`src/rtl/axi4_mem_arbiter_if.sv`:
```
// Single-beat AXI4-style memory bus between the arbiter (master) and the shared
// 32x16 memory slave: separate AW/W/B write channels and AR/R read channels.
interface axi4_mem_arbiter_if #(
   parameter int ADDR_W = 5,
   parameter int DATA_W = 16
);
   logic [ADDR_W-1:0] M_A_W_ADDR;
   logic              M_A_W_VALID;
   logic              M_A_W_READY;
   logic [DATA_W-1:0] M_W_DATA;
   logic              M_W_VALID;
   logic              M_W_READY;
   logic              M_B_VALID;
   logic [1:0]        M_B_RESP;
   logic              M_B_READY;
   logic [ADDR_W-1:0] M_A_R_ADDR;
   logic              M_A_R_VALID;
   logic              M_A_R_READY;
   logic [DATA_W-1:0] M_R_DATA;
   logic              M_R_VALID;
   logic              M_R_READY;

   modport master (
      output M_A_W_ADDR, M_A_W_VALID, input M_A_W_READY,
      output M_W_DATA, M_W_VALID, input M_W_READY,
      input M_B_VALID, M_B_RESP, output M_B_READY,
      output M_A_R_ADDR, M_A_R_VALID, input M_A_R_READY,
      input M_R_DATA, M_R_VALID, output M_R_READY
   );

   modport slave (
      input M_A_W_ADDR, M_A_W_VALID, output M_A_W_READY,
      input M_W_DATA, M_W_VALID, output M_W_READY,
      output M_B_VALID, M_B_RESP, input M_B_READY,
      input M_A_R_ADDR, M_A_R_VALID, output M_A_R_READY,
      output M_R_DATA, M_R_VALID, input M_R_READY
   );
endinterface

```
`src/rtl/axi4_mem_arbiter.sv`:
```
// Round-robin arbiter for two REQ/GNT/DONE requesters in front of one AXI4-style
// memory slave; one single-beat transaction is outstanding at a time.
module axi4_mem_arbiter #(
   parameter int ADDR_W = 5,
   parameter int DATA_W = 16
) (
   input  logic              CLK,
   input  logic              RESET,
   input  logic              REQ0_i,
   input  logic              WE0_i,
   input  logic [ADDR_W-1:0] ADDR0_i,
   input  logic [DATA_W-1:0] WDATA0_i,
   output logic              GNT0_o,
   output logic              DONE0_o,
   output logic [DATA_W-1:0] RDATA0_o,
   output logic [1:0]        RESP0_o,
   input  logic              REQ1_i,
   input  logic              WE1_i,
   input  logic [ADDR_W-1:0] ADDR1_i,
   input  logic [DATA_W-1:0] WDATA1_i,
   output logic              GNT1_o,
   output logic              DONE1_o,
   output logic [DATA_W-1:0] RDATA1_o,
   output logic [1:0]        RESP1_o,
   axi4_mem_arbiter_if.master m_if
);

   localparam logic [2:0] S_IDLE         = 3'd0;
   localparam logic [2:0] S_WR_ADDR_DATA = 3'd1;
   localparam logic [2:0] S_WR_RESP      = 3'd2;
   localparam logic [2:0] S_RD_ADDR      = 3'd3;
   localparam logic [2:0] S_RD_DATA      = 3'd4;

   logic [2:0]        state_q, state_d;
   logic              last_q, last_d;
   logic              sel_q, sel_d;
   logic              aw_valid_q, aw_valid_d;
   logic              w_valid_q, w_valid_d;
   logic              b_ready_q, b_ready_d;
   logic              ar_valid_q, ar_valid_d;
   logic              r_ready_q, r_ready_d;
   logic [ADDR_W-1:0] aw_addr_q, aw_addr_d;
   logic [ADDR_W-1:0] ar_addr_q, ar_addr_d;
   logic [DATA_W-1:0] w_data_q, w_data_d;
   logic [1:0]        gnt_q, gnt_d;
   logic [1:0]        done_q, done_d;
   logic [DATA_W-1:0] rdata0_q, rdata0_d, rdata1_q, rdata1_d;
   logic [1:0]        resp0_q, resp0_d, resp1_q, resp1_d;

   logic              pick;
   logic              pick_we;
   logic [ADDR_W-1:0] pick_addr;
   logic [DATA_W-1:0] pick_wdata;

   // On a tie the requester that was not granted last wins.
   assign pick       = (REQ0_i && REQ1_i) ? ~last_q : REQ1_i;
   assign pick_we    = pick ? WE1_i : WE0_i;
   assign pick_addr  = pick ? ADDR1_i : ADDR0_i;
   assign pick_wdata = pick ? WDATA1_i : WDATA0_i;

   always_comb begin
      // NOTE: every next-state signal starts from its current value so no path infers a latch.
      state_d    = state_q;
      last_d     = last_q;
      sel_d      = sel_q;
      aw_valid_d = aw_valid_q;
      w_valid_d  = w_valid_q;
      b_ready_d  = b_ready_q;
      ar_valid_d = ar_valid_q;
      r_ready_d  = r_ready_q;
      aw_addr_d  = aw_addr_q;
      ar_addr_d  = ar_addr_q;
      w_data_d   = w_data_q;
      gnt_d      = 2'b00;
      done_d     = 2'b00;
      rdata0_d   = rdata0_q;
      rdata1_d   = rdata1_q;
      resp0_d    = resp0_q;
      resp1_d    = resp1_q;

      case (state_q)
         S_IDLE: begin
            if (REQ0_i || REQ1_i) begin
               sel_d  = pick;
               last_d = pick;
               gnt_d  = pick ? 2'b10 : 2'b01;
               if (pick_we) begin
                  aw_addr_d  = pick_addr;
                  w_data_d   = pick_wdata;
                  aw_valid_d = 1'b1;
                  w_valid_d  = 1'b1;
                  state_d    = S_WR_ADDR_DATA;
               end else begin
                  ar_addr_d  = pick_addr;
                  ar_valid_d = 1'b1;
                  state_d    = S_RD_ADDR;
               end
            end
         end

         S_WR_ADDR_DATA: begin
            if (aw_valid_q && m_if.M_A_W_READY) aw_valid_d = 1'b0;
            if (w_valid_q && m_if.M_W_READY)    w_valid_d  = 1'b0;
            // A channel whose VALID is already low finished its handshake earlier.
            if ((!aw_valid_q || m_if.M_A_W_READY) && (!w_valid_q || m_if.M_W_READY))
               state_d = S_WR_RESP;
         end

         S_WR_RESP: begin
            if (m_if.M_B_VALID) begin
               if (b_ready_q) begin
                  b_ready_d = 1'b0;
                  done_d    = sel_q ? 2'b10 : 2'b01;
                  if (sel_q) resp1_d = m_if.M_B_RESP;
                  else       resp0_d = m_if.M_B_RESP;
                  state_d   = S_IDLE;
               end else begin
                  b_ready_d = 1'b1;
               end
            end
         end

         S_RD_ADDR: begin
            if (m_if.M_A_R_READY) begin
               ar_valid_d = 1'b0;
               state_d    = S_RD_DATA;
            end
         end

         S_RD_DATA: begin
            if (m_if.M_R_VALID) begin
               if (r_ready_q) begin
                  r_ready_d = 1'b0;
                  done_d    = sel_q ? 2'b10 : 2'b01;
                  if (sel_q) begin
                     rdata1_d = m_if.M_R_DATA;
                     resp1_d  = 2'b00;
                  end else begin
                     rdata0_d = m_if.M_R_DATA;
                     resp0_d  = 2'b00;
                  end
                  state_d   = S_IDLE;
               end else begin
                  r_ready_d = 1'b1;
               end
            end
         end

         default: state_d = S_IDLE;
      endcase
   end

   // NOTE: sequential state uses non-blocking assignments so every register samples pre-edge values.
   always_ff @(posedge CLK or posedge RESET) begin
      if (RESET) begin
         state_q    <= S_IDLE;
         last_q     <= 1'b1;
         sel_q      <= 1'b0;
         aw_valid_q <= 1'b0;
         w_valid_q  <= 1'b0;
         b_ready_q  <= 1'b0;
         ar_valid_q <= 1'b0;
         r_ready_q  <= 1'b0;
         aw_addr_q  <= '0;
         ar_addr_q  <= '0;
         w_data_q   <= '0;
         gnt_q      <= 2'b00;
         done_q     <= 2'b00;
         rdata0_q   <= '0;
         rdata1_q   <= '0;
         resp0_q    <= 2'b00;
         resp1_q    <= 2'b00;
      end else begin
         state_q    <= state_d;
         last_q     <= last_d;
         sel_q      <= sel_d;
         aw_valid_q <= aw_valid_d;
         w_valid_q  <= w_valid_d;
         b_ready_q  <= b_ready_d;
         ar_valid_q <= ar_valid_d;
         r_ready_q  <= r_ready_d;
         aw_addr_q  <= aw_addr_d;
         ar_addr_q  <= ar_addr_d;
         w_data_q   <= w_data_d;
         gnt_q      <= gnt_d;
         done_q     <= done_d;
         rdata0_q   <= rdata0_d;
         rdata1_q   <= rdata1_d;
         resp0_q    <= resp0_d;
         resp1_q    <= resp1_d;
      end
   end

   assign GNT0_o   = gnt_q[0];
   assign GNT1_o   = gnt_q[1];
   assign DONE0_o  = done_q[0];
   assign DONE1_o  = done_q[1];
   assign RDATA0_o = rdata0_q;
   assign RDATA1_o = rdata1_q;
   assign RESP0_o  = resp0_q;
   assign RESP1_o  = resp1_q;

   assign m_if.M_A_W_ADDR  = aw_addr_q;
   assign m_if.M_A_W_VALID = aw_valid_q;
   assign m_if.M_W_DATA    = w_data_q;
   assign m_if.M_W_VALID   = w_valid_q;
   assign m_if.M_B_READY   = b_ready_q;
   assign m_if.M_A_R_ADDR  = ar_addr_q;
   assign m_if.M_A_R_VALID = ar_valid_q;
   assign m_if.M_R_READY   = r_ready_q;

endmodule

```
`src/flat_wrapper.sv`:
```
// flat-port wrapper written by rule: the top's interface ports become plain ports
module axi4_mem_arbiter_flat 
#(
   parameter int ADDR_W = 5,
   parameter int DATA_W = 16
)
  (CLK, RESET, REQ0_i, WE0_i, ADDR0_i, WDATA0_i, GNT0_o, DONE0_o, RDATA0_o, RESP0_o, REQ1_i, WE1_i, ADDR1_i, WDATA1_i, GNT1_o, DONE1_o, RDATA1_o, RESP1_o, m_if_M_A_W_ADDR, m_if_M_A_W_VALID, m_if_M_A_W_READY, m_if_M_W_DATA, m_if_M_W_VALID, m_if_M_W_READY, m_if_M_B_VALID, m_if_M_B_RESP, m_if_M_B_READY, m_if_M_A_R_ADDR, m_if_M_A_R_VALID, m_if_M_A_R_READY, m_if_M_R_DATA, m_if_M_R_VALID, m_if_M_R_READY);
  axi4_mem_arbiter_if #(.ADDR_W(ADDR_W), .DATA_W(DATA_W)) m_if_i ();
  input  logic CLK;
  input  logic RESET;
  input  logic REQ0_i;
  input  logic WE0_i;
  input  logic [ADDR_W-1:0] ADDR0_i;
  input  logic [DATA_W-1:0] WDATA0_i;
  output logic GNT0_o;
  output logic DONE0_o;
  output logic [DATA_W-1:0] RDATA0_o;
  output logic [1:0] RESP0_o;
  input  logic REQ1_i;
  input  logic WE1_i;
  input  logic [ADDR_W-1:0] ADDR1_i;
  input  logic [DATA_W-1:0] WDATA1_i;
  output logic GNT1_o;
  output logic DONE1_o;
  output logic [DATA_W-1:0] RDATA1_o;
  output logic [1:0] RESP1_o;
  output wire logic [$bits(m_if_i.M_A_W_ADDR)-1:0] m_if_M_A_W_ADDR;
  output wire logic [$bits(m_if_i.M_A_W_VALID)-1:0] m_if_M_A_W_VALID;
  input wire logic [$bits(m_if_i.M_A_W_READY)-1:0] m_if_M_A_W_READY;
  output wire logic [$bits(m_if_i.M_W_DATA)-1:0] m_if_M_W_DATA;
  output wire logic [$bits(m_if_i.M_W_VALID)-1:0] m_if_M_W_VALID;
  input wire logic [$bits(m_if_i.M_W_READY)-1:0] m_if_M_W_READY;
  input wire logic [$bits(m_if_i.M_B_VALID)-1:0] m_if_M_B_VALID;
  input wire logic [$bits(m_if_i.M_B_RESP)-1:0] m_if_M_B_RESP;
  output wire logic [$bits(m_if_i.M_B_READY)-1:0] m_if_M_B_READY;
  output wire logic [$bits(m_if_i.M_A_R_ADDR)-1:0] m_if_M_A_R_ADDR;
  output wire logic [$bits(m_if_i.M_A_R_VALID)-1:0] m_if_M_A_R_VALID;
  input wire logic [$bits(m_if_i.M_A_R_READY)-1:0] m_if_M_A_R_READY;
  input wire logic [$bits(m_if_i.M_R_DATA)-1:0] m_if_M_R_DATA;
  input wire logic [$bits(m_if_i.M_R_VALID)-1:0] m_if_M_R_VALID;
  output wire logic [$bits(m_if_i.M_R_READY)-1:0] m_if_M_R_READY;
  assign m_if_M_A_W_ADDR = m_if_i.M_A_W_ADDR;
  assign m_if_M_A_W_VALID = m_if_i.M_A_W_VALID;
  assign m_if_i.M_A_W_READY = m_if_M_A_W_READY;
  assign m_if_M_W_DATA = m_if_i.M_W_DATA;
  assign m_if_M_W_VALID = m_if_i.M_W_VALID;
  assign m_if_i.M_W_READY = m_if_M_W_READY;
  assign m_if_i.M_B_VALID = m_if_M_B_VALID;
  assign m_if_i.M_B_RESP = m_if_M_B_RESP;
  assign m_if_M_B_READY = m_if_i.M_B_READY;
  assign m_if_M_A_R_ADDR = m_if_i.M_A_R_ADDR;
  assign m_if_M_A_R_VALID = m_if_i.M_A_R_VALID;
  assign m_if_i.M_A_R_READY = m_if_M_A_R_READY;
  assign m_if_i.M_R_DATA = m_if_M_R_DATA;
  assign m_if_i.M_R_VALID = m_if_M_R_VALID;
  assign m_if_M_R_READY = m_if_i.M_R_READY;
  axi4_mem_arbiter #(.ADDR_W(ADDR_W), .DATA_W(DATA_W)) u_core (.CLK(CLK), .RESET(RESET), .REQ0_i(REQ0_i), .WE0_i(WE0_i), .ADDR0_i(ADDR0_i), .WDATA0_i(WDATA0_i), .GNT0_o(GNT0_o), .DONE0_o(DONE0_o), .RDATA0_o(RDATA0_o), .RESP0_o(RESP0_o), .REQ1_i(REQ1_i), .WE1_i(WE1_i), .ADDR1_i(ADDR1_i), .WDATA1_i(WDATA1_i), .GNT1_o(GNT1_o), .DONE1_o(DONE1_o), .RDATA1_o(RDATA1_o), .RESP1_o(RESP1_o), .m_if(m_if_i));
endmodule
```
`config.mk`:
```
export PLATFORM = asap7
export DESIGN_NAME = axi4_mem_arbiter_flat
export DESIGN_NICKNAME = d
export VERILOG_FILES = /design/src/rtl/axi4_mem_arbiter_if.sv /design/src/rtl/axi4_mem_arbiter.sv /design/src/flat_wrapper.sv
export SDC_FILE = /design/constraint.sdc
export NUM_CORES = 1
export LEC_CHECK = 0
export BUFFER_PORTS_ARGS = -buffer_cell BUFx2_ASAP7_75t_R
export CORE_MARGIN = 1
export CORE_UTILIZATION = 50
export CORNER = WC
export CTS_BUF_LIST = BUFx4_ASAP7_75t_R BUFx8_ASAP7_75t_R
export DETAILED_ROUTE_END_ITERATION = 8
export PLACE_DENSITY = 0.82
export SLEW_MARGIN = 20
export SYNTH_ARGS = -nofsm -noshare
export SYNTH_HDL_FRONTEND = slang
export SYNTH_SLANG_ARGS = --single-unit
```
`constraint.sdc`:
```
# times in ps, capacitances in fF
create_clock -name CLK -period 1050 [get_ports CLK]
set_input_delay 52.5 -clock CLK [delete_from_list [all_inputs] [get_ports CLK]]
set_output_delay 52.5 -clock CLK [all_outputs]
set_load 10 [all_outputs]
```
==> summary.txt, run 1 <==
Status
  • Run status: finished clean

Cells and area
  • Fin util: 0.657
  • Final-layout fill cell count: 567
  • Total number of nets in the final design: 702
  • Area added between synthesis and finish: 29.4%
  • Share of final-layout standard cells stronger than drive strength 1: 0.395
  • Antenna diodes: 0

STA
  • FMAX: 1690 MHz
  • Final setup violation count: 0
  • Normalized max-slew margin: 0.304
  • RSZ-0062 raised after global routing: false
  • Count of final hold-check violations: 0
  • Final clock skew: 6.10 ps
  • Setup TNS: 0 ps
  • Transition time of the tightest slew-check pin: 223 ps
  • Count of final max-slew check failures: 0
  • Ratio of final minimum period to clock period: 0.564
  • Post-layout minimum cycle time: 592 ps

Worst setup path
  • Critical path launch point type: flop
  • Worst reg2reg setup slack: 458 ps
  • Source of the worst register-to-register timing path: u_core.last_q
  • Data arrival, critical path: 653 ps
  • Category of the worst setup path capture point: flop
  • Max Fanout on Critical Path: 24
  • Classification of the worst setup path: reg2reg
  • Crit path required time: 1111 ps
  • CP Launch Point: u_core.last_q

Floorplanning
  • Standard cell core area: 111 µm²
  • I/O pin total: 142
  • DIE WIDTH: 12.6 µm
  • Std cell rows: 39
  • Die outline height: 12.6 µm
  • Die area: 160 µm²
  • Effective utilization at floorplan: 0.508

Clock network
  • Number of buffers created by CTS: 9
  • Number of buffers on the longest clock path: 2
  • Root Driver: BUFx4_ASAP7_75t_R
  • Post-CTS setup repair buffer count: 0
  • Post-cts resize count: 0
  • Clock tree from TritonCTS: done
  • Total number of clock tree sinks: 76
  • Number of H-tree branching levels: 3
  • Clock network latency to the later pin of the worst-skew pair: 90 ps
  • CTS clock-pin slew for the worst setup and hold paths: 37 ps

Power and ir drop
  • Peak supply drop: 0.00296 V
  • Pwr per Cell Area: 5890 nW/µm²
  • Leak pwr: 647 nW

Synthesis
  • Count of state elements after synthesis: 76
  • Yosys warning count: 1
  • Synthesized area: 56.6 µm²
  • Commonest cells in the netlist: 83 x INVx1_ASAP7_75t_R, 76 x DFFASRHQNx1_ASAP7_75t_R, 73 x NAND2x1_ASAP7_75t_R
  • Post-Synthesis Cells: 404
  • Most area-consuming cells after synthesis: DFFASRHQNx1_ASAP7_75t_R 51%, NAND2x1_ASAP7_75t_R 11%, OA21x2_ASAP7_75t_R 8.5%
  • Share of flip-flops with an asynchronous set or reset: 1.00
  • Sequential share of the synthesized area: 0.509
  • Post-Syn Area per Cell: 0.140 µm²
  • Cell type with the largest total area after synthesis: DFFASRHQNx1_ASAP7_75t_R
  • Most frequently used cell type in the post-synthesis netlist: INVx1_ASAP7_75t_R
  • Count of different cell masters after synthesis: 26
  • Main synth FF type: DFFASRHQNx1_ASAP7_75t_R
  • Yosys top cell area share: 0.509

Drt
  • Number of nets with antenna violations after detailed routing: 0
  • Average via count per standard cell: 6.03
  • Residual DRC count: 0
  • Wire length per cell after detailed routing: 1.64 µm
  • Drt initial violations: 90
  • First drt pass iteration count: 2
  • Drt total wl: 1170 µm
  • Via count of the routed design: 4302

Global routing
  • Number of global-route vias before repair: 4109
  • Aggregate global routing overflow: 0
  • Largest net degree at the start of global routing: 46
  • Total track usage: 0.0905
  • First-pass GRT wire length: 1930 µm

Placement
  • HPWL after detailed placement: 912 µm
  • Placer congestion estimate: 0.556
  • Quantity of I/O buffers inserted on ports: 141

Run
  • Number of violations of the max-capacitance limit: 0

Min path
  • Hold Path Class: in2async
[layer usage]
metal | vias up | track usage | wire length, µm
M3 | 364 | 0.172 | 540
M7 | - | 0 | 0
M2 | 2222 | 0.207 | 423
M4 | 75 | 0.0419 | 152
M1 | 1641 | - | -
M6 | 0 | 0 | 0
M5 | 0 | 0.0288 | 53
[cell families (layout without fill, tap and decap cells)]
family,count (synthesis),after routing,synth area share
buffers and inverters,105,262,0.108
AO/OA/AOI/OAI,98,98,0.181
flip-flops,76,76,0.509
other,1,76,0.000773
AND/OR/NAND/NOR,122,122,0.195
XOR/XNOR,2,2,0.00567
[worst paths after layout]
path,end,cells after the start
setup / recovery,u_core.m_if.M_A_W_ADDR[3],7
hold / removal,u_core.RDATA0_o[14],2
setup reg to reg,u_core.m_if.M_A_W_ADDR[3],7
hold reg to reg,u_core.m_if.M_W_DATA[3],1
max in group asynchronous,u_core.m_if.M_W_DATA[5],3
min in group CLK,u_core.state_q[2],3
[layout make-up]
type,count,area (µm²),share of cell area
Multi-Input combinational cell,222,21.7,0.296
Inverter,83,3.66,0.0500
Tie cell,76,3.32,0.0454
Clock inverter,6,0.467,0.00637
Clock buffer,10,1.09,0.0149
Timing Repair Buffer,163,12.0,0.163
Sequential cell,76,28.8,0.393
Tap cell,78,2.27,0.0311
[placed cells by master (no fill, tap or decap), types with 12 or more instances in the layout]
master                     n
TIEHIx1_ASAP7_75t_R       76
AND4x1_ASAP7_75t_R        20
AO21x1_ASAP7_75t_R        26
NAND2x1_ASAP7_75t_R       73
OA21x2_ASAP7_75t_R        47
DFFASRHQNx1_ASAP7_75t_R   76
INVx1_ASAP7_75t_R         82
AOI21x1_ASAP7_75t_R       17
BUFx2_ASAP7_75t_R        161
AND2x2_ASAP7_75t_R        12
[power by group]
part | switching (mW) | total [mW] | internal [mW]
logic | 0.171 | 0.253 | 0.0819
registers | 0.0244 | 0.139 | 0.115
clock network | 0.0232 | 0.0398 | 0.0166
total | 0.218 | 0.432 | 0.213
[sequential cells by signal, indices dropped and copies added (netlist names)]
register,cells
u_core.state_q,3
u_core.m_if.M_W_VALID,1
u_core.last_q,1
u_core.done_q,2
u_core.RESP1_o,2
u_core.m_if.M_A_R_ADDR,5
u_core.m_if.M_B_READY,1
u_core.m_if.M_A_W_ADDR,5
u_core.RDATA1_o,16
u_core.gnt_q,2
u_core.sel_q,1
u_core.m_if.M_A_W_VALID,1
u_core.m_if.M_W_DATA,16
u_core.RDATA0_o,16
u_core.m_if.M_A_R_VALID,1
u_core.RESP0_o,2
u_core.m_if.M_R_READY,1
[critical path: stages (launching register included)]
cell                     delay [ps]
DFFASRHQNx1_ASAP7_75t_R         110
OAI21x1_ASAP7_75t_R              21
BUFx2_ASAP7_75t_R                84
AO21x1_ASAP7_75t_R               80
BUFx3_ASAP7_75t_R                53
NAND2x1_ASAP7_75t_R              56
BUFx2_ASAP7_75t_R               100
OA21x2_ASAP7_75t_R               58
[per-stage QoR]
step / std cells / power [mW] / setup WS [ps] / hold WS, ps / instance area [µm²]
after global placement: 679 / 0.390 / 412 / 84.7 / 70.2
after floorplan: 479 / 0.348 / 533 / 67.3 / 59.9
after global routing: 714 / 0.446 / 440 / 3.73 / 73.2
final: 714 / 0.432 / 458 / 5.96 / 73.2
after detailed placement: 681 / 0.393 / 464 / 84.4 / 70.5
after CTS: 714 / 0.433 / 460 / 5.52 / 73.2
[timing repair]
item / CTS / global route
endpoints found under the setup margin: 0 / 0
hold buffers: 17 / 0
hold endpoints to repair: 33 / 0
Note: power is estimated with default switching activity, not from simulation.
==> run 2, diff against run 1 <==
Settings changed: ABC_AREA set to 1.
Clock period 1050 ps to 570 ps, I/O delays scaled along.
==> run 2 against run 1 <==
Effect of this change:
- clock skew increased by 1.1 ps
- cell area up 8.6%
- largest cell class unchanged
- clock-buffer cell count rose by 2
- critical endpoint is now u_core.RDATA1_o[0]
- sequential cell count is the same
==> summary.txt, run 2 <==
Status
  • Run status: finished clean

STA
  • RSZ-0062 raised after global routing: false
  • Count of final max-slew check failures: 0
  • Final setup violation count: 0
  • Count of final hold-check violations: 0
  • Normalized max-slew margin: 0.511
  • Transition time of the tightest slew-check pin: 157 ps
  • Setup TNS: 0 ps
  • Post-layout minimum cycle time: 498 ps
  • Ratio of final minimum period to clock period: 0.874
  • Final clock skew: 7.20 ps
  • FMAX: 2010 MHz

Floorplanning
  • I/O pin total: 142
  • Die outline height: 12.8 µm
  • Effective utilization at floorplan: 0.514
  • Standard cell core area: 113 µm²
  • Die area: 163 µm²
  • DIE WIDTH: 12.8 µm
  • Std cell rows: 39

Worst setup path
  • Data arrival, critical path: 557 ps
  • Classification of the worst setup path: reg2reg
  • Critical path launch point type: flop
  • Cell-by-cell listing of the critical path: NAND2x2 -> NOR2x2 -> NAND2x1 -> OR3x1 -> BUFx6f -> NAND2x1 -> OAI21x1
  • Category of the worst setup path capture point: flop
  • Crit path required time: 629 ps
  • Buffers and inverters on the worst path: 1
  • Crit path max-delay cell type: DFFASRHQNx1_ASAP7_75t_R
  • Max Fanout on Critical Path: 25
  • Category of cells accounting for the largest share of critical-path delay: simple AND/OR/NAND/NOR gates
  • Most Frequent Cell on Critical Path: NAND2x1_ASAP7_75t_R
  • Largest stage delay on the critical path: 138 ps
  • Worst reg2reg setup slack: 72 ps

Synthesis
  • Cell type with the largest total area after synthesis: DFFASRHQNx1_ASAP7_75t_R
  • Main synth FF type: DFFASRHQNx1_ASAP7_75t_R
  • Share of flip-flops with an asynchronous set or reset: 1.00
  • Most area-consuming cells after synthesis: DFFASRHQNx1_ASAP7_75t_R 50%, NAND2x1_ASAP7_75t_R 11%, OAI21x1_ASAP7_75t_R 9.9%
  • Post-Syn Area per Cell: 0.135 µm²
  • Count of different cell masters after synthesis: 22
  • Synthesized area: 57.9 µm²
  • Yosys top cell area share: 0.498
  • Count of state elements after synthesis: 76
  • Most frequently used cell type in the post-synthesis netlist: INVx1_ASAP7_75t_R
  • Yosys warning count: 1
  • Post-Synthesis Cells: 430
  • Sequential share of the synthesized area: 0.498
  • Commonest cells in the netlist: 105 x INVx1_ASAP7_75t_R, 76 x DFFASRHQNx1_ASAP7_75t_R, 71 x NAND2x1_ASAP7_75t_R

Clock network
  • Clock network latency to the later pin of the worst-skew pair: 92 ps
  • Post-CTS setup repair buffer count: 0
  • Post-cts resize count: 0
  • Number of buffers created by CTS: 9
  • Total number of clock tree sinks: 76
  • Root Driver: BUFx4_ASAP7_75t_R
  • CTS clock-pin slew for the worst setup and hold paths: 37 ps
  • Clock tree from TritonCTS: done
  • Number of buffers on the longest clock path: 2
  • Number of H-tree branching levels: 3

Power and ir drop
  • Pwr per Cell Area: 10000 nW/µm²
  • Leak pwr: 778 nW
  • Peak supply drop: 0.00568 V

Placement
  • # placed instances: 710
  • Quantity of I/O buffers inserted on ports: 141
  • HPWL after detailed placement: 903 µm
  • Placer congestion estimate: 0.548

Cells and area
  • Area added between synthesis and finish: 37.4%
  • Antenna diodes: 0
  • Post-layout instance count excluding filler cells: 791
  • Area occupied by multi-input gates: 22.5 µm²
  • Total area of sequential cells: 28.8 µm²
  • Share of final-layout standard cells stronger than drive strength 1: 0.408
  • Most used cells in the layout excluding fill and tap cells: 205 x BUFx2_ASAP7_75t_R, 104 x INVx1_ASAP7_75t_R, 76 x DFFASRHQNx1_ASAP7_75t_R, 76 x TIEHIx1_ASAP7_75t_R, 71 x NAND2x1_ASAP7_75t_R
  • Final-layout fill cell count: 596
  • Total number of nets in the final design: 779
  • Most common library cell in the layout ignoring fill and taps: BUFx2_ASAP7_75t_R

Global routing
  • Aggregate global routing overflow: 0
  • Number of global-route vias before repair: 4311
  • Total track usage: 0.0938
  • First-pass GRT wire length: 2010 µm
  • Largest net degree at the start of global routing: 53

Run
  • Number of violations of the max-capacitance limit: 0

Drt
  • Drt initial violations: 73
  • First drt pass iteration count: 4
  • Number of nets with antenna violations after detailed routing: 0
  • Drt total wl: 1230 µm
  • Residual DRC count: 0
  • Average via count per standard cell: 5.66
  • Via count of the routed design: 4475
  • Wire length per cell after detailed routing: 1.56 µm

Min path
  • Hold Path Class: in2reg
-- run 2: changes by cell type in the layout (fill, tap and decap cells not counted), sizes merged, moves of 5 or more --
cell,before,now
AOI21,17,3
OR2,5,0
OAI21,2,49
AND2,12,24
BUF,173,224
INV,89,112
AND4,20,0
OA21,47,29
NOR2,4,14
-- run 2: final timing paths --
check	startpoint	cells past startpoint	end
max in group asynchronous	RESET	8	u_core.RDATA1_o[12]
setup / recovery	u_core.state_q[1]	7	u_core.RDATA1_o[0]
setup reg to reg	u_core.state_q[1]	7	u_core.RDATA1_o[0]
min in group asynchronous	RESET	5	u_core.last_q
hold reg to reg	u_core.m_if.M_A_W_VALID	1	u_core.m_if.M_A_W_VALID
hold / removal	REQ0_i	4	u_core.gnt_q[1]
-- run 2: power breakdown --
group / internal, mW / switching (mW)
combinational: 0.147 / 0.341
clock: 0.0359 / 0.0412
sequential: 0.199 / 0.0333
-- run 2: worst register-to-register path, delay by kind of cell, from the launching register on --
family	cells	stage delay, ps
compound gates	1	16
flops	1	138
simple gates	5	240
buf+inv	1	73
-- run 2: logic make-up (layout without fill, tap and decap cells) --
family	count (synthesis)	after routing	share of synthesized area
AO/OA/AOI/OAI	106	106	0.196
XOR/XNOR	2	2	0.00554
buffers and inverters	128	336	0.113
flip-flops	76	76	0.498
other	1	76	0.000756
AND/OR/NAND/NOR	117	117	0.187
-- run 2: metal layers --
| metal | up-vias | track usage | wire length (µm) |
|---|---|---|---|
| M1 | 1759 | - | - |
| M2 | 2353 | 0.207 | 430 |
| M3 | 298 | 0.179 | 594 |
| M4 | 65 | 0.0420 | 154 |
| M5 | 0 | 0.0374 | 56 |
| M6 | 0 | 0 | 0 |
| M7 | - | 0 | 0 |
-- run 2: metrics by stage --
stage | utilization | setup WS (ps) | power (mW) | hold WS [ps] | area (µm²)
CTS | 0.698 | 74.9 | 0.800 | 0.372 | 78.6
floorplan | - | 77.1 | 0.636 | 40.4 | 61.2
global placement | 0.646 | 94.6 | 0.713 | 69.4 | 72.7
detailed placement | 0.646 | 79.9 | 0.718 | 69.1 | 72.7
finish | 0.707 | 71.9 | 0.799 | 5.51 | 79.5
global route | 0.707 | 52.6 | 0.826 | 0.579 | 79.5
-- run 2: layout make-up --
type                            count  area share
Sequential cell                    76       0.362
Inverter                          108      0.0605
Multi-Input combinational cell    225       0.283
Timing Repair Buffer              212       0.204
Clock buffer                       12      0.0172
Clock inverter                      4     0.00348
Tap cell                           78      0.0286
Tie cell                           76      0.0418
-- run 2: repair_timing --
action	CTS	global route
hold buffers	58	5
setup endpoints to repair	0	0
hold endpoints to repair	107	11
==> run 3, diff against run 2 <==
==> constraint.sdc (replaced) <==
# times in ps, capacitances in fF
create_clock -name CLK -period 490 [get_ports CLK]
set_input_delay 24.5 -clock CLK [delete_from_list [all_inputs] [get_ports CLK]]
set_output_delay 24.5 -clock CLK [all_outputs]
set_load 1 [all_outputs]
==> run 3 against run 2 <==
Effect of this change:
- register-to-register slack lost 48 ps
- utilization is 0.16 points lower
- clock power increased by 15%
- cell area shrank 0.22%
- combinational power fell by 29%
- clock skew down 0.94 ps
- routed wire length fell by 1.9%
- die area stayed put
- final cell count rose by 0.51%
- hold slack lost 3.5 ps
- via count increased by 0.72%
==> summary.txt, run 3 (synthesis gave the netlist of run 2 again) <==
Placement
  • HPWL after detailed placement: 907 µm
  • Placer congestion estimate: 0.536
  • Quantity of I/O buffers inserted on ports: 141
  • # placed instances: 715
  • Pre-CTS setup slack: 28.1 ps

Cells and area
  • Most common library cell in the layout ignoring fill and taps: BUFx2_ASAP7_75t_R
  • Final-layout fill cell count: 548
  • Area added between synthesis and finish: 37.1%
  • Most used cells in the layout excluding fill and tap cells: 211 x BUFx2_ASAP7_75t_R, 104 x INVx1_ASAP7_75t_R, 76 x DFFASRHQNx1_ASAP7_75t_R, 76 x TIEHIx1_ASAP7_75t_R, 71 x NAND2x1_ASAP7_75t_R
  • Total area of sequential cells: 28.8 µm²
  • Share of final-layout standard cells stronger than drive strength 1: 0.411
  • Post-layout instance count excluding filler cells: 795
  • Antenna diodes: 0
  • Total number of nets in the final design: 783
  • Area occupied by multi-input gates: 22.5 µm²

STA
  • Setup TNS: 0 ps
  • Post-layout minimum cycle time: 467 ps
  • Transition time of the tightest slew-check pin: 232 ps
  • Final clock skew: 6.26 ps
  • RSZ-0062 raised after global routing: false
  • Final setup violation count: 0
  • Count of final max-slew check failures: 0
  • Ratio of final minimum period to clock period: 0.952
  • Count of final hold-check violations: 0
  • Normalized max-slew margin: 0.276
  • FMAX: 2140 MHz
  • Final critical-path setup slack: 23.5 ps

Worst setup path
  • Category of the worst setup path capture point: flop
  • Data arrival, critical path: 529 ps
  • Critical path launch point type: flop
  • Max Fanout on Critical Path: 22
  • Classification of the worst setup path: reg2reg
  • Crit path required time: 552 ps

Clock network
  • CTS clock-pin slew for the worst setup and hold paths: 35 ps
  • Root Driver: BUFx4_ASAP7_75t_R
  • Number of buffers on the longest clock path: 2
  • Number of buffers created by CTS: 9
  • Clock network latency to the later pin of the worst-skew pair: 90 ps
  • Clock tree from TritonCTS: done
  • Number of H-tree branching levels: 3
  • Post-cts resize count: 0
  • Total number of clock tree sinks: 76

Floorplanning
  • Effective utilization at floorplan: 0.514
  • DIE WIDTH: 12.8 µm
  • Std cell rows: 39
  • I/O pin total: 142
  • Die area: 163 µm²
  • Standard cell core area: 113 µm²
  • Die outline height: 12.8 µm

Global routing
  • Aggregate global routing overflow: 0
  • Number of global-route vias before repair: 4465
  • First-pass GRT wire length: 2020 µm
  • Total track usage: 0.0931
  • Largest net degree at the start of global routing: 51

Drt
  • Via count of the routed design: 4507
  • Number of nets with antenna violations after detailed routing: 0
  • Drt initial violations: 134
  • First drt pass iteration count: 4
  • Wire length per cell after detailed routing: 1.52 µm
  • Residual DRC count: 0
  • Average via count per standard cell: 5.67
  • Drt total wl: 1210 µm

Power and ir drop
  • Pwr per Cell Area: 8900 nW/µm²
  • Leak pwr: 769 nW
  • Total power consumption of the routed design: 0.707 mW
  • Peak supply drop: 0.00410 V

Run
  • Number of violations of the max-capacitance limit: 0

Status
  • Run status: finished clean

Min path
  • Hold Path Class: in2reg
## run 3: cell types whose count changed in the layout (fill, tap and decap cells not counted)
| cell | delta |
|---|---|
| BUFx5_ASAP7_75t_R | +3 |
| BUFx2_ASAP7_75t_R | +6 |
| BUFx12f_ASAP7_75t_R | -1 |
| BUFx6f_ASAP7_75t_R | -2 |
| INVx3_ASAP7_75t_R | -2 |
| INVx4_ASAP7_75t_R | +1 |
| INVx2_ASAP7_75t_R | +1 |
| BUFx16f_ASAP7_75t_R | -1 |
| BUFx3_ASAP7_75t_R | -1 |
## run 3: cell type report
class / count / share of cell area
tie cells: 76 / 0.0419
repair buffers: 216 / 0.202
multi-input cells: 225 / 0.283
clock inverters: 4 / 0.00349
clock buffers: 12 / 0.0173
flip-flops and latches: 76 / 0.363
inverters: 108 / 0.0606
well taps: 78 / 0.0287
## run 3: report_power, final
part           internal (mW)  switching [mW]  total [mW]
sequential             0.232          0.0360       0.268
combinational          0.170           0.179       0.349
clock                 0.0417          0.0473      0.0890
## run 3: layer usage
metal  up-vias  wire (µm)  global-route usage  share of wire
M5           0         53              0.0349          0.044
M4          75        148              0.0410           0.12
M6           0          0                   0              0
M1        1767          -                   -              -
M7           -          0                   0              0
M3         305        573               0.178           0.47
M2        2360        435               0.209           0.36
## run 3: final timing paths
kind,cells past startpoint,slack [ps],to,start
hold reg to reg,1,94,u_core.m_if.M_W_VALID,u_core.m_if.M_W_VALID
setup / recovery,7,23,u_core.m_if.M_A_R_ADDR[4],u_core.last_q
hold / removal,3,2,u_core.m_if.M_A_R_ADDR[1],ADDR1_i[1]
max in group asynchronous,4,302,u_core.m_if.M_A_W_ADDR[4],RESET
setup reg to reg,7,23,u_core.m_if.M_A_R_ADDR[4],u_core.last_q
min in group asynchronous,3,13,u_core.RESP0_o[1],RESET
## run 3: worst max-delay path, cell delays in order, from the launching register on
cell,delay (ps)
DFFASRHQNx1_ASAP7_75t_R,104
OAI21x1_ASAP7_75t_R,57
INVx2_ASAP7_75t_R,22
BUFx2_ASAP7_75t_R,66
NOR2x1_ASAP7_75t_R,51
OAI21x1_ASAP7_75t_R,65
NAND2x1_ASAP7_75t_R,35
OA21x2_ASAP7_75t_R,38
## run 3: timing repair
action                    4_1_cts  5_1_grt
setup buffers                   0        0
hold buffers                   63        1
hold endpoints to repair      111        1
## run 3: metrics by stage
stage               utilization  hold slack [ps]  area [µm²]
global placement          0.649             63.7        73.1
finish                    0.705             2.02        79.4
floorplan                     -             36.4        61.2
detailed placement        0.649             65.5        73.1
global route              0.705            0.334        79.4
CTS                       0.704            0.669        79.3
